**config.mk**
```make
export PLATFORM = ihp-sg13g2
export DESIGN_NAME = scp_controller_n8
export DESIGN_NICKNAME = d
export VERILOG_FILES = /design/src/rtl/scp_ctrl_pkg.sv /design/src/rtl/scp_io_timer.sv /design/src/rtl/scp_controller_n8.sv
export SDC_FILE = /design/constraint.sdc
export NUM_CORES = 1
export LEC_CHECK = 0
export BUFFER_PORTS_ARGS = -buffer_cell sg13g2_buf_4
export CELL_PAD_IN_SITES_DETAIL_PLACEMENT = 1
export CELL_PAD_IN_SITES_GLOBAL_PLACEMENT = 1
export CORE_AREA = 20 20 110 113
export CTS_CLUSTER_DIAMETER = 100
export DETAILED_ROUTE_END_ITERATION = 12
export DIE_AREA = 0 0 130 133
export PLACE_DENSITY = 0.77
export SYNTH_ARGS = -nofsm -noshare
export SYNTH_HDL_FRONTEND = slang
export SYNTH_SLANG_ARGS = --single-unit
```
**constraint.sdc**
```tcl
create_clock -name clk -period 1.7 [get_ports clk]
set_input_delay 0.085 -clock clk [delete_from_list [all_inputs] [get_ports clk]]
set_output_delay 0.085 -clock clk [all_outputs]
set_load 0.03 [all_outputs]
```
**src/rtl/scp_ctrl_pkg.sv**
```systemverilog
// ==========================================================================
// scp_ctrl_pkg : opcodes, FSM states and strobe bundle for the SCP controller
// Revision 1.0
// ==========================================================================
`default_nettype none

package scp_ctrl_pkg;

  localparam logic [2:0] OP_HALT  = 3'b000;
  localparam logic [2:0] OP_LOAD  = 3'b001;
  localparam logic [2:0] OP_STORE = 3'b010;
  localparam logic [2:0] OP_ADD   = 3'b011;
  localparam logic [2:0] OP_SUB   = 3'b100;
  localparam logic [2:0] OP_SHL   = 3'b101;
  localparam logic [2:0] OP_IN    = 3'b110;
  localparam logic [2:0] OP_OUT   = 3'b111;

  localparam int unsigned TMR_W = 8;

  typedef enum logic [2:0] {
    ST_IDLE    = 3'd0,
    ST_FETCH   = 3'd1,
    ST_DECODE  = 3'd2,
    ST_EXEC    = 3'd3,
    ST_WAIT_IO = 3'd4,
    ST_WB      = 3'd5,
    ST_HALT    = 3'd6,
    ST_ERR     = 3'd7
  } state_t;

  typedef struct packed {
    logic add_sub;
    logic load_acc;
    logic ac_sel;
    logic rd;
    logic wr;
    logic io_mem_sel;
    logic shift;
  } strobe_t;

  // Datapath strobes for the single EXEC cycle of a non-I/O instruction.
  function automatic strobe_t exec_strobes(input logic [2:0] op);
    strobe_t s;
    s = '0;
    case (op)
      OP_LOAD: begin
        s.rd       = 1'b1;
        s.load_acc = 1'b1;
      end
      OP_ADD: begin
        s.rd       = 1'b1;
        s.ac_sel   = 1'b1;
        s.load_acc = 1'b1;
      end
      OP_SUB: begin
        s.rd       = 1'b1;
        s.ac_sel   = 1'b1;
        s.add_sub  = 1'b1;
        s.load_acc = 1'b1;
      end
      OP_SHL: begin
        s.ac_sel   = 1'b1;
        s.shift    = 1'b1;
        s.load_acc = 1'b1;
      end
      OP_STORE: s.wr = 1'b1;
      default:  s = '0;
    endcase
    return s;
  endfunction

endpackage

`default_nettype wire

```
**src/rtl/scp_io_timer.sv**
```systemverilog
// ==========================================================================
// scp_io_timer : loadable down-counter bounding the I/O handshake wait
// Revision 1.0
// ==========================================================================
`default_nettype none

module scp_io_timer #(
  parameter int unsigned TIMEOUT = 15,
  parameter int unsigned W       = 8
) (
  input  logic clk,
  input  logic reset,
  input  logic load,
  input  logic dec,
  input  logic clear,
  output logic expired
);

  logic [W-1:0] count;

  // count holds the wait cycles left including the current one
  always_ff @(posedge clk or negedge reset) begin
    if (!reset) begin
      count <= '0;
    end else if (clear) begin
      count <= '0;
    end else if (load) begin
      count <= W'(TIMEOUT);
    end else if (dec && (count != '0)) begin
      count <= count - W'(1);
    end
  end

  assign expired = (count == W'(1));

endmodule

`default_nettype wire

```
**src/rtl/scp_controller_n8.sv**
```systemverilog
// ==========================================================================
// scp_controller_n8 : multi-cycle control FSM for the 8-bit SCP datapath
// Revision 1.0
// ==========================================================================
`default_nettype none

module scp_controller_n8
  import scp_ctrl_pkg::*;
#(
  parameter int unsigned N          = 8,
  parameter int unsigned IO_TIMEOUT = 15,
  parameter int unsigned CNT_W      = 8
) (
  input  logic             clk,
  input  logic             reset,
  input  logic             start,
  input  logic [2:0]       opCode,
  input  logic             in_valid,
  input  logic             out_ready,
  output logic             AddSub,
  output logic             LoadAcc,
  output logic             AcSel,
  output logic             rd,
  output logic             wr,
  output logic             IOMemSel,
  output logic             Shift,
  output logic             pc_start,
  output logic             in_ack,
  output logic             out_valid,
  output logic             busy,
  output logic             halted,
  output logic             err,
  output logic [CNT_W-1:0] instr_cnt
);

  // N only names the datapath this unit pairs with; no data passes through here.
  if (N < 3) begin : g_narrow_datapath
  end

  state_t     state_q, state_d;
  logic [2:0] op_q;
  strobe_t    strobe_q, strobe_d;
  logic       pc_start_d, in_ack_d, out_valid_d;
  logic       tmr_load, tmr_dec, tmr_clear, tmr_expired;

  scp_io_timer #(
    .TIMEOUT (IO_TIMEOUT),
    .W       (TMR_W)
  ) u_io_timer (
    .clk     (clk),
    .reset   (reset),
    .load    (tmr_load),
    .dec     (tmr_dec),
    .clear   (tmr_clear),
    .expired (tmr_expired)
  );

  // Outputs are computed for the state being entered, then registered.
  always_comb begin
    state_d     = state_q;
    strobe_d    = '0;
    in_ack_d    = 1'b0;
    out_valid_d = 1'b0;
    tmr_load    = 1'b0;
    tmr_dec     = 1'b0;
    tmr_clear   = 1'b0;

    case (state_q)
      ST_IDLE: begin
        if (start) state_d = ST_FETCH;
      end
      ST_FETCH: state_d = ST_DECODE;
      ST_DECODE: begin
        if (opCode == OP_HALT) begin
          state_d = ST_HALT;
        end else if ((opCode == OP_IN) || (opCode == OP_OUT)) begin
          state_d  = ST_WAIT_IO;
          tmr_load = 1'b1;
          if (opCode == OP_OUT) begin
            strobe_d.rd = 1'b1;
            out_valid_d = 1'b1;
          end
        end else begin
          state_d  = ST_EXEC;
          strobe_d = exec_strobes(opCode);
        end
      end
      ST_EXEC: state_d = ST_WB;
      ST_WAIT_IO: begin
        if (op_q == OP_IN) begin
          // A registered in_ack marks the write cycle that follows the handshake.
          if (in_ack) begin
            state_d = ST_WB;
          end else if (in_valid) begin
            strobe_d.wr         = 1'b1;
            strobe_d.io_mem_sel = 1'b1;
            in_ack_d            = 1'b1;
            tmr_clear           = 1'b1;
          end else if (tmr_expired) begin
            state_d = ST_ERR;
          end else begin
            tmr_dec = 1'b1;
          end
        end else begin
          if (out_ready) begin
            state_d   = ST_WB;
            tmr_clear = 1'b1;
          end else if (tmr_expired) begin
            state_d = ST_ERR;
          end else begin
            strobe_d.rd = 1'b1;
            out_valid_d = 1'b1;
            tmr_dec     = 1'b1;
          end
        end
      end
      ST_WB:   state_d = ST_FETCH;
      ST_HALT: state_d = ST_HALT;
      ST_ERR:  state_d = ST_ERR;
      default: state_d = ST_IDLE;
    endcase

    pc_start_d = (state_d == ST_WB);
  end

  always_ff @(posedge clk or negedge reset) begin
    if (!reset) begin
      state_q   <= ST_IDLE;
      op_q      <= OP_HALT;
      strobe_q  <= '0;
      pc_start  <= 1'b0;
      in_ack    <= 1'b0;
      out_valid <= 1'b0;
      busy      <= 1'b0;
      halted    <= 1'b0;
      err       <= 1'b0;
      instr_cnt <= '0;
    end else begin
      state_q   <= state_d;
      strobe_q  <= strobe_d;
      pc_start  <= pc_start_d;
      in_ack    <= in_ack_d;
      out_valid <= out_valid_d;
      busy      <= (state_d != ST_IDLE) && (state_d != ST_HALT) && (state_d != ST_ERR);
      halted    <= (state_d == ST_HALT);
      err       <= (state_d == ST_ERR);
      if (state_q == ST_DECODE) begin
        op_q <= opCode;
      end
      if ((state_d == ST_WB) && (instr_cnt != {CNT_W{1'b1}})) begin
        instr_cnt <= instr_cnt + CNT_W'(1);
      end
    end
  end

  assign AddSub   = strobe_q.add_sub;
  assign LoadAcc  = strobe_q.load_acc;
  assign AcSel    = strobe_q.ac_sel;
  assign rd       = strobe_q.rd;
  assign wr       = strobe_q.wr;
  assign IOMemSel = strobe_q.io_mem_sel;
  assign Shift    = strobe_q.shift;

endmodule

`default_nettype wire

```
==> results, run 1 <==
- The flow ran to the end, and the final reports show no timing, DRC or antenna violations.
- The final wirelength is 5760 um.
- The total leakage power is 0.2576 uW.
- Tracing the worst setup path back leads to its startpoint at op_q[0]$_DFFE_PN0P_.
- The synthesized design spends more area on one cell type than any other, namely sg13g2_dfrbpq_1.
- The post-synthesis to final-layout area growth is 17.49%.
- The number of buffers and inverters on the critical path is 1.
- The first global-routing pass estimated 9194 um of wire.
- The vertical die dimension is 133 um.
- The number of H-tree levels is 3.
- The largest individual stage delay along the critical path comes from the cell sg13g2_or4_1.
- The routed design uses 36 um of Metal4 wire.
- Dividing the detail-routed wire length by the instance count gives 26.18 um.
- The effective utilization at floorplan is 40.15%.
- The post-layout utilization of the core is 47.18%.
- The kind of cell adding the most delay to the critical path is simple AND/OR/NAND/NOR gates.
- The count of input and output buffers is 28.
- The yosys synthesis warning count is 1.
- The detailed-route via count is 1340.
- The number of nets produced by synthesis is 183.
- The critical path endpoint category is a register.
- The worst hold path passes through 2 cells.
- The placeable core region is 7804 um^2.
- The total overflow left after global routing is 0.
- The sequential fraction of the synthesis area is 53.16%.
- The ratio of routed vias to standard cells is 6.091.
- The number of inserted diodes is 0.
- The leading cell type in the layout, fill and taps excluded is sg13g2_buf_4.
- The number of buffers inserted for hold repair after clock tree synthesis is 0.
- The later pin in the worst-skew pair is clocked with a latency of 220 ps.
- Adding up every negative setup slack in the final design gives 0 ps.
- Walking the worst path, the cells encountered are nand3b_1 -> buf_1 -> nand2_1 -> and4_1 -> or4_1 -> nor2_2 -> mux2_1.
- The startpoint of the worst-slack reg-to-reg timing path is op_q[0]$_DFFE_PN0P_.
- The count of max-cap constraint violations is 0.
- The global placer's final weighted congestion is 0.5185.
- The number of cells traversed by the worst register-to-register path is 7.
- The data required time at the worst endpoint is 1800 ps.
- The power per cell area is 409.9 nW/um^2.
- For this block, the initial DRC count from the detailed router was 58.
- In this run the worst hold path is classified as primary input to register.
- The total CTS buffers is 9.
- The measured slew at the worst slew-check pin is 292.1 ps.
- The die covers 17290 um^2.
- The tree is rooted in a sg13g2_buf_4.
- For this run, the total global-route usage over all layers was measured as 4.859%.
- The total number of clock tree sinks is 34.
- The clock tree buffer depth is 2.
- Sorting the synthesized cells by area gives the leading types as sg13g2_dfrbpq_1 53%, sg13g2_nand2_1 3.7%, sg13g2_a21oi_1 3.2%.
- The TritonCTS clock tree is built.
- The time the final worst path needs with I/O delays and setup is 1407 ps.
- The number of max-fanout violations in the final report was 0.
- The register clock-pin slew on the reported worst setup and hold paths is 40 ps.
- The number of logic stages on the critical path including buffering is 7.
- The clock arrives with 4.224 ps of skew.
- The fmax is 710.6 MHz.
- The total count of max-transition violations in the final report was 0.
- For the worst setup path, the data arrival time is 1510 ps.
- In this run the remaining antenna-violating nets after routing total 0.
- The flow inserted 0 tap cells.
- The worst hold path begins at opCode[0].
- The number of I/O pins is 29.
- The first TritonRoute pass finished after 4 iterations.
- IR analysis of the VDD net gives a maximum drop of 2.999 mV.
- The area fraction of the dominant cell type after synthesis is 53.16%.
- The post-route fraction of the period consumed by the critical path is 82.78%.
- The post-synthesis cell type count is 33.
- For this run, design rule violations remaining after detail routing come to 0.
- The fraction of layout cells with a size suffix above 1 is 21.36%.
- Leaving out fill and tap cells, the most frequent cells in the layout are 37 x sg13g2_buf_4, 34 x sg13g2_dfrbpq_1, 16 x sg13g2_nand2_1.
- Averaged over all synthesized cells, the footprint is 17.91 um^2.
- Measured against its own limit, the worst slew margin works out to 88.35%.
- The number of synthesized register bits is 34.
- The initialized floorplan defines 23 standard-cell rows.
- The routed length on Metal3 is 2502 um.
- The mapped netlist covers 3133 um^2.
- Along the worst path, the maximum fanout reaches 8.
- The post-synthesis instance total is 175.
- The number of antenna violations at the first check in global routing came to 0.
- The number of gates resized after cts is 0.
- The via count of the first global-routing pass is 1425.
- In this design, the stage delay of the slowest critical-path cell is 310 ps.
- Entering global routing, the biggest net connects 9 pins.
- At the end of the flow, the number of nets in the layout was 224.
- The total setup violations reported at the end of the flow is 0.
- For this block, wires on Metal2 add up to 3221 um.
- From left edge to right edge, the die measures 130 um.
- The hold violation count in the final report is 0.
- The worst setup path is launched from a register.
- The category of the most critical setup path is register to register.
- After clock tree synthesis, the setup repair step added 0 buffers.
- Setup repair after global routing left no endpoint under its margin.
- Detailed placement ended at an HPWL of 4552 um.
==> state kept, by name (all words and copies together) (netlist names) <==
register	cells
Shift	1
rd	1
IOMemSel	1
pc_start	1
err	1
wr	1
out_valid	1
AddSub	1
AcSel	1
instr_cnt	8
busy	1
LoadAcc	1
op_q	3
halted	1
state_q	3
u_io_timer.count	8
==> synthesized netlist by cell type <==
master,instances
sg13g2_a221oi_1,4
sg13g2_o21ai_1,10
sg13g2_xnor2_1,6
sg13g2_nand2b_2,2
sg13g2_and2_1,6
sg13g2_and3_1,1
sg13g2_nand2b_1,8
sg13g2_inv_1,8
sg13g2_a21o_1,3
sg13g2_nor2b_1,3
sg13g2_a21oi_1,11
sg13g2_nand4_1,2
sg13g2_nor3_2,2
sg13g2_nor2_2,2
sg13g2_or4_1,1
sg13g2_and4_1,3
sg13g2_or3_1,3
sg13g2_xor2_1,3
sg13g2_buf_2,2
sg13g2_dfrbpq_1,34
sg13g2_nor4_1,3
sg13g2_buf_8,2
sg13g2_or2_1,5
sg13g2_nand3b_1,3
sg13g2_nor4_2,1
sg13g2_nor2_1,11
sg13g2_buf_1,3
sg13g2_mux2_1,5
sg13g2_nand2_1,16
sg13g2_nor3_1,4
sg13g2_mux2_2,1
sg13g2_nand3_1,5
sg13g2_nor2b_2,2
==> cells by family after synthesis <==
group	Yosys count	synth area share, %
AO/OA/AOI/OAI	28	9.149
XOR/XNOR	9	4.169
multiplexers	6	3.532
AND/OR/NAND/NOR	83	25.83
buffers and inverters	15	4.169
flip-flops	34	53.16
==> where the power goes <==
group	switching, uW	internal (uW)
clock	189	204
combinational	27.6	21.8
sequential	4.59	1060
total	222	1290
==> final timing paths <==
path / end / slack [ps]
worst max register to register: instr_cnt[6]$_DFFE_PN0P_ / 290
worst max-delay path: instr_cnt[6]$_DFFE_PN0P_ / 290
min in group asynchronous: Shift$_DFF_PN0_ / 50
worst min-delay path: AddSub$_DFF_PN0_ / 20
max in group asynchronous: pc_start$_DFF_PN0_ / 1120
worst min register to register: u_io_timer.count[7]$_DFFE_PN0P_ / 300
==> area by class of cell <==
cell class / instances / area, um^2
Clock buffer: 9 / 130.6
Multi-Input combinational cell: 126 / 1337
Timing Repair Buffer: 37 / 471.7
Fill cell: 537 / 4122
Sequential cell: 34 / 1666
Inverter: 8 / 43.55
Clock inverter: 6 / 32.66
==> metal layers <==
layer	up-vias	share of wire, %	global-route usage [%]
Metal3	6	43	7.394
Metal2	616	56	12.82
Metal5	-	0	0
Metal4	0	0.63	0
Metal1	718	-	-
==> metrics by stage <==
stage | hold WS [ps] | setup slack (ps) | std cells | total power (uW) | instance area [um^2]
6_report | 24.64 | 292.8 | 220 | 1509 | 3681
5_1_grt | 5.056 | 187.6 | 220 | 1555 | 3681
4_1_cts | 14.82 | 307.1 | 220 | 1519 | 3681
3_5_place_dp | 254.5 | 319.1 | 205 | 1127 | 3518
3_3_place_gp | 247.5 | 348.0 | 205 | 1125 | 3518
2_1_floorplan | 143.7 | 459.0 | 175 | 1097 | 3133
Note: power is estimated with default switching activity, not from simulation.
==> run 2, diff against run 1 <==
--- a/config.mk
+++ b/config.mk
@@ -5,6 +5,7 @@
 export SDC_FILE = /design/constraint.sdc
 export NUM_CORES = 1
 export LEC_CHECK = 0
+export ABC_AREA = 1
 export BUFFER_PORTS_ARGS = -buffer_cell sg13g2_buf_4
 export CELL_PAD_IN_SITES_DETAIL_PLACEMENT = 1
 export CELL_PAD_IN_SITES_GLOBAL_PLACEMENT = 1
@@ -12,7 +13,7 @@
 export CTS_CLUSTER_DIAMETER = 100
 export DETAILED_ROUTE_END_ITERATION = 12
 export DIE_AREA = 0 0 130 133
-export PLACE_DENSITY = 0.77
+export PLACE_DENSITY = 0.79
 export SYNTH_ARGS = -nofsm -noshare
 export SYNTH_HDL_FRONTEND = slang
 export SYNTH_SLANG_ARGS = --single-unit
==> constraint.sdc (replaced) <==
create_clock -name clk -period 1.4 [get_ports clk]
set_input_delay 0.07 -clock clk [delete_from_list [all_inputs] [get_ports clk]]
set_output_delay 0.07 -clock clk [all_outputs]
set_load 0.03 [all_outputs]
==> results, run 2 <==
- The number of nets in the final layout is 271 (+21%).
- The effective utilization at floorplan is 40.15% (unchanged).
- The slowest cell on the critical path is sg13g2_dlygate4sd3_1.
- Broken down by cell family, the worst path's largest delay share belongs to buffers and inverters.
- The most common cell in the synthesized netlist is sg13g2_nand2_1.
- The placeable core region came to 7804 um^2 (unchanged).
- The slack of the worst reg-to-reg path is 130 ps (-160 ps).
- The number of search-and-repair iterations in the first detailed-routing pass is 4 (unchanged).
- TritonCTS built the clock tree.
- The overall power was 3600 uW (+140%).
- The die width came to 130 um (unchanged).
- The total die area is 17290 um^2 (unchanged).
- The number of H-tree levels is 3 (unchanged).
- The total number of clock tree sinks came to 34 (unchanged).
- Leaving out fill and tap cells, the most frequent cells in the layout are 39 x sg13g2_nand2_1, 38 x sg13g2_buf_4, 34 x sg13g2_dfrbpq_1.
- The number of nets produced by synthesis is 212 (+16%).
- The via count of the first global-routing pass is 1607 (+13%).
- The endpoint identified for the worst register-to-register timing path is u_io_timer.count[5]$_DFFE_PN0P_.
- The sequential fraction of the synthesis area is 53.16% (about the same).
- The count of buffering cells on the critical path with inverters included came to 6 (+5).
- Of all cell types, the one taking the most synthesized area is sg13g2_dfrbpq_1.
- The number of cells traversed by the worst register-to-register path came to 10 (+3).
- The fraction of layout cells with a size suffix above 1 is 23.97% (+2.6 points).
- The number of I/O pins is 29 (unchanged).
- The data required time at the worst endpoint was 1510 ps (-290 ps).
- Of the available clock period, the critical path in the final layout requires 91.33%.
- The standard cell area after detailed placement was 3620 um^2 (+2.9%).
- The worst setup path is launched from a primary input.
- The signal on the critical path passes through dlygate4sd3_1 -> buf_4 -> inv_1 -> nand3_1 -> nand3_1 -> a22oi_1 -> inv_1 -> nand2_2 -> inv_4 -> nand3_1 -> buf_2 -> nand2_1 -> nand2_1.
- The detailed-route via count is 1521 (+14%).
- The most critical setup path has its startpoint at opCode[0].
- The clock insertion delay at the later pin of the skew report is 230 ps (about the same).
- The post-layout instance count excluding filler cells came to 267 (+21%).
- The global-route total usage across every layer came to 4.947% (+0.088 points).
- The hold path endpoint is IOMemSel$_DFF_PN0_.
- The wire length of the first global-routing pass was 9388 um (+2.1%).
- The total setup violations reported at the end of the flow is 0 (unchanged).
- From synthesis to final layout, the design area changed by 23.62%.
- The number of synthesized register bits is 34 (unchanged).
- CTS placed an instance of sg13g2_buf_4 at the clock tree root.
- The number of cells in the design after placement is 244 (+19%).
- The count of input and output buffers is 28 (unchanged).
- The number of routed nets with antenna violations is 0 (unchanged).
- The endpoint arrival time on the critical path is 1390 ps (-120 ps).
- The vertical die dimension is 133 um (unchanged).
- The maximum vdd drop is 7.428 mV (+150%).
- The type of the most critical hold path is primary input to register.
- The clock tree buffer depth is 2 (unchanged).
- The worst path needs 1279 ps of the cycle, external delays included.
- The post-synthesis cell type count was 24 (-27%).
- The startpoint of the lowest-slack hold path is in_valid.
- The total count of max-transition violations in the final report is 0 (unchanged).
- The number of inserted diodes is 0 (unchanged).
- By startpoint and endpoint, the worst setup path is classified as primary input to register.
- The startpoint of the worst-slack reg-to-reg timing path is op_q[0]$_DFFE_PN0P_.
- The number of filler instances in the final layout is 550 (+2.4%).
- The commonest cells after synthesis are 39 x sg13g2_nand2_1, 34 x sg13g2_dfrbpq_1, 23 x sg13g2_inv_1.
- The fmax is 782.1 MHz.
- The worst setup path is captured at a register.
- The finished layout cell area is 3874 um^2 (+5.2%).
- The mean instance size in the synthesized netlist is 15.36 um^2 (-14%).
- The final wirelength is 5873 um (+2.0%).
- The placed wire-length estimate after detailed placement is 4659 um (+2.3%).
- The total CTS buffers is 9 (unchanged).
- The largest incremental delay on the critical path is 360 ps (+50 ps).
- The run finished with clean final reports.
- The register clock-pin slew on the reported worst setup and hold paths is 40 ps (about the same).
- The global placer's final weighted congestion is 0.5081 (-2.0%).
- The post-synthesis instance total came to 204 (+17%).
- The power per cell area is 929.3 nW/um^2 (+130%).
- The worst clock skew was 2.845 ps (-1.379 ps).
- The floorplan row count is 23 (unchanged).
- The measured slew at the worst slew-check pin was 208.3 ps (-83.80 ps).
- The largest registers in the layout are instr_cnt x8, u_io_timer.count x8.
- The cell area after synthesis came to 3133 um^2 (unchanged).
- The tap cell instance count was 0 (unchanged).
- The area fraction of the dominant cell type after synthesis was 53.16% (about the same).
- The hold violation count in the final report is 0 (unchanged).
- The routed wirelength normalized by instance count was 22.00 um (-16%).
- Leaving out fill and tap cells, the most frequent cell in the layout is sg13g2_nand2_1.
- The number of max-fanout violations in the final report is 0 (unchanged).
- The most frequently used flop master after synthesis is sg13g2_dfrbpq_1.
- The worst hold slack is 32.49 ps (+7.850 ps).
- The accumulated negative setup slack was 0 ps (unchanged).
- The maximum fanout along the worst path came to 7 (-1).
- The violation count after the first detailed-route iteration is 63 (+8.6%).
- Counting stages on the worst path, the most repeated cell is sg13g2_nand3_1.
- Setup repair after global routing left no endpoint under its margin.
- The worst-case headroom to the max-slew limit was 91.69% (+3.3 points).
- The remaining design rule violation count came to 0 (unchanged).
- Ranked by total cell area, the synthesized netlist is headed by sg13g2_dfrbpq_1 53%, sg13g2_nand2_1 9.0%, sg13g2_inv_1 4.0%.
- The yosys synthesis warning count was 1 (unchanged).
- The maximum number of pins on one net before global-route repair is 9 (unchanged).
- The total leakage power is 0.2416 uW (-6.2%).
- The ratio of routed vias to standard cells was 5.697 (-6.5%).
- The total global routing overflow is 0 (unchanged).
- The number of antenna violations at the first check in global routing was 0 (unchanged).
- The cell depth of the worst hold path is 3 (+1).
- The count of max-cap constraint violations is 0 (unchanged).
## run 2: cell types whose count changed after synthesis, moves of 7 or more
cell            before  now
sg13g2_nand2_1      16   39
sg13g2_nand2_2       0    8
sg13g2_nand4_1       2    9
sg13g2_inv_1         8   23
## run 2: cell type report
cell class	instances	area, um^2	area share [%]
repair buffers	51	600.6	15.50
flip-flops and latches	34	1666	43.00
multi-input cells	139	1276	32.93
clock inverters	6	32.66	0.8431
clock buffers	9	130.6	3.372
inverters	28	168.7	4.356
## run 2: worst max path at each step
stage / cells after the start / to
global placement: 9 / u_io_timer.count[5]$_DFFE_PN0P_
CTS: 9 / u_io_timer.count[5]$_DFFE_PN0P_
detailed placement: 9 / u_io_timer.count[5]$_DFFE_PN0P_
finish: 13 / instr_cnt[5]$_DFFE_PN0P_
floorplan: 10 / instr_cnt[0]$_DFFE_PN0P_
global route: 13 / instr_cnt[0]$_DFFE_PN0P_
## run 2: timing repair
action	in CTS	in global routing
setup buffers	0	6
hold endpoints to repair	2	0
setup endpoints to repair	0	15
hold buffers	2	0
gates resized for setup	0	2
## run 2: kinds of logic after synthesis
kind of cell | after synthesis | share of synthesized area, %
XOR/XNOR | 7 | 3.243
AND/OR/NAND/NOR | 111 | 30.98
flip-flops | 34 | 53.16
AO/OA/AOI/OAI | 21 | 6.309
buffers and inverters | 31 | 6.312
## run 2: worst register-to-register path: cells and delay by family, from the launching register on
kind | cells | stage delay [ps]
compound gates | 1 | 100
xor+xnor | 1 | 130
buf+inv | 3 | 170
flops | 1 | 200
simple gates | 5 | 540
## run 2: per-stage QoR
step / worst slack (ps) / util [%]
4_1_cts: 20.84 / 48.90
5_1_grt: 1.842 / 49.64
6_report: 121.4 / 49.64
3_3_place_gp: 110.8 / 46.38
2_1_floorplan: 150.1 / -
3_5_place_dp: 35.57 / 46.38
## run 2: layer usage
metal / wire length [um] / share of wire, % / track usage (%)
Metal5: 0 / 0 / 0
Metal4: 133 / 2.3 / 0
Metal2: 3192 / 54 / 12.90
Metal3: 2547 / 43 / 7.635
## run 2: power by group
group / internal (uW) / switching (uW) / total [uW]
Clock: 248 / 232 / 480
Sequential: 1740 / 133 / 1880
Combinational: 492 / 753 / 1240
Total: 2480 / 1120 / 3600
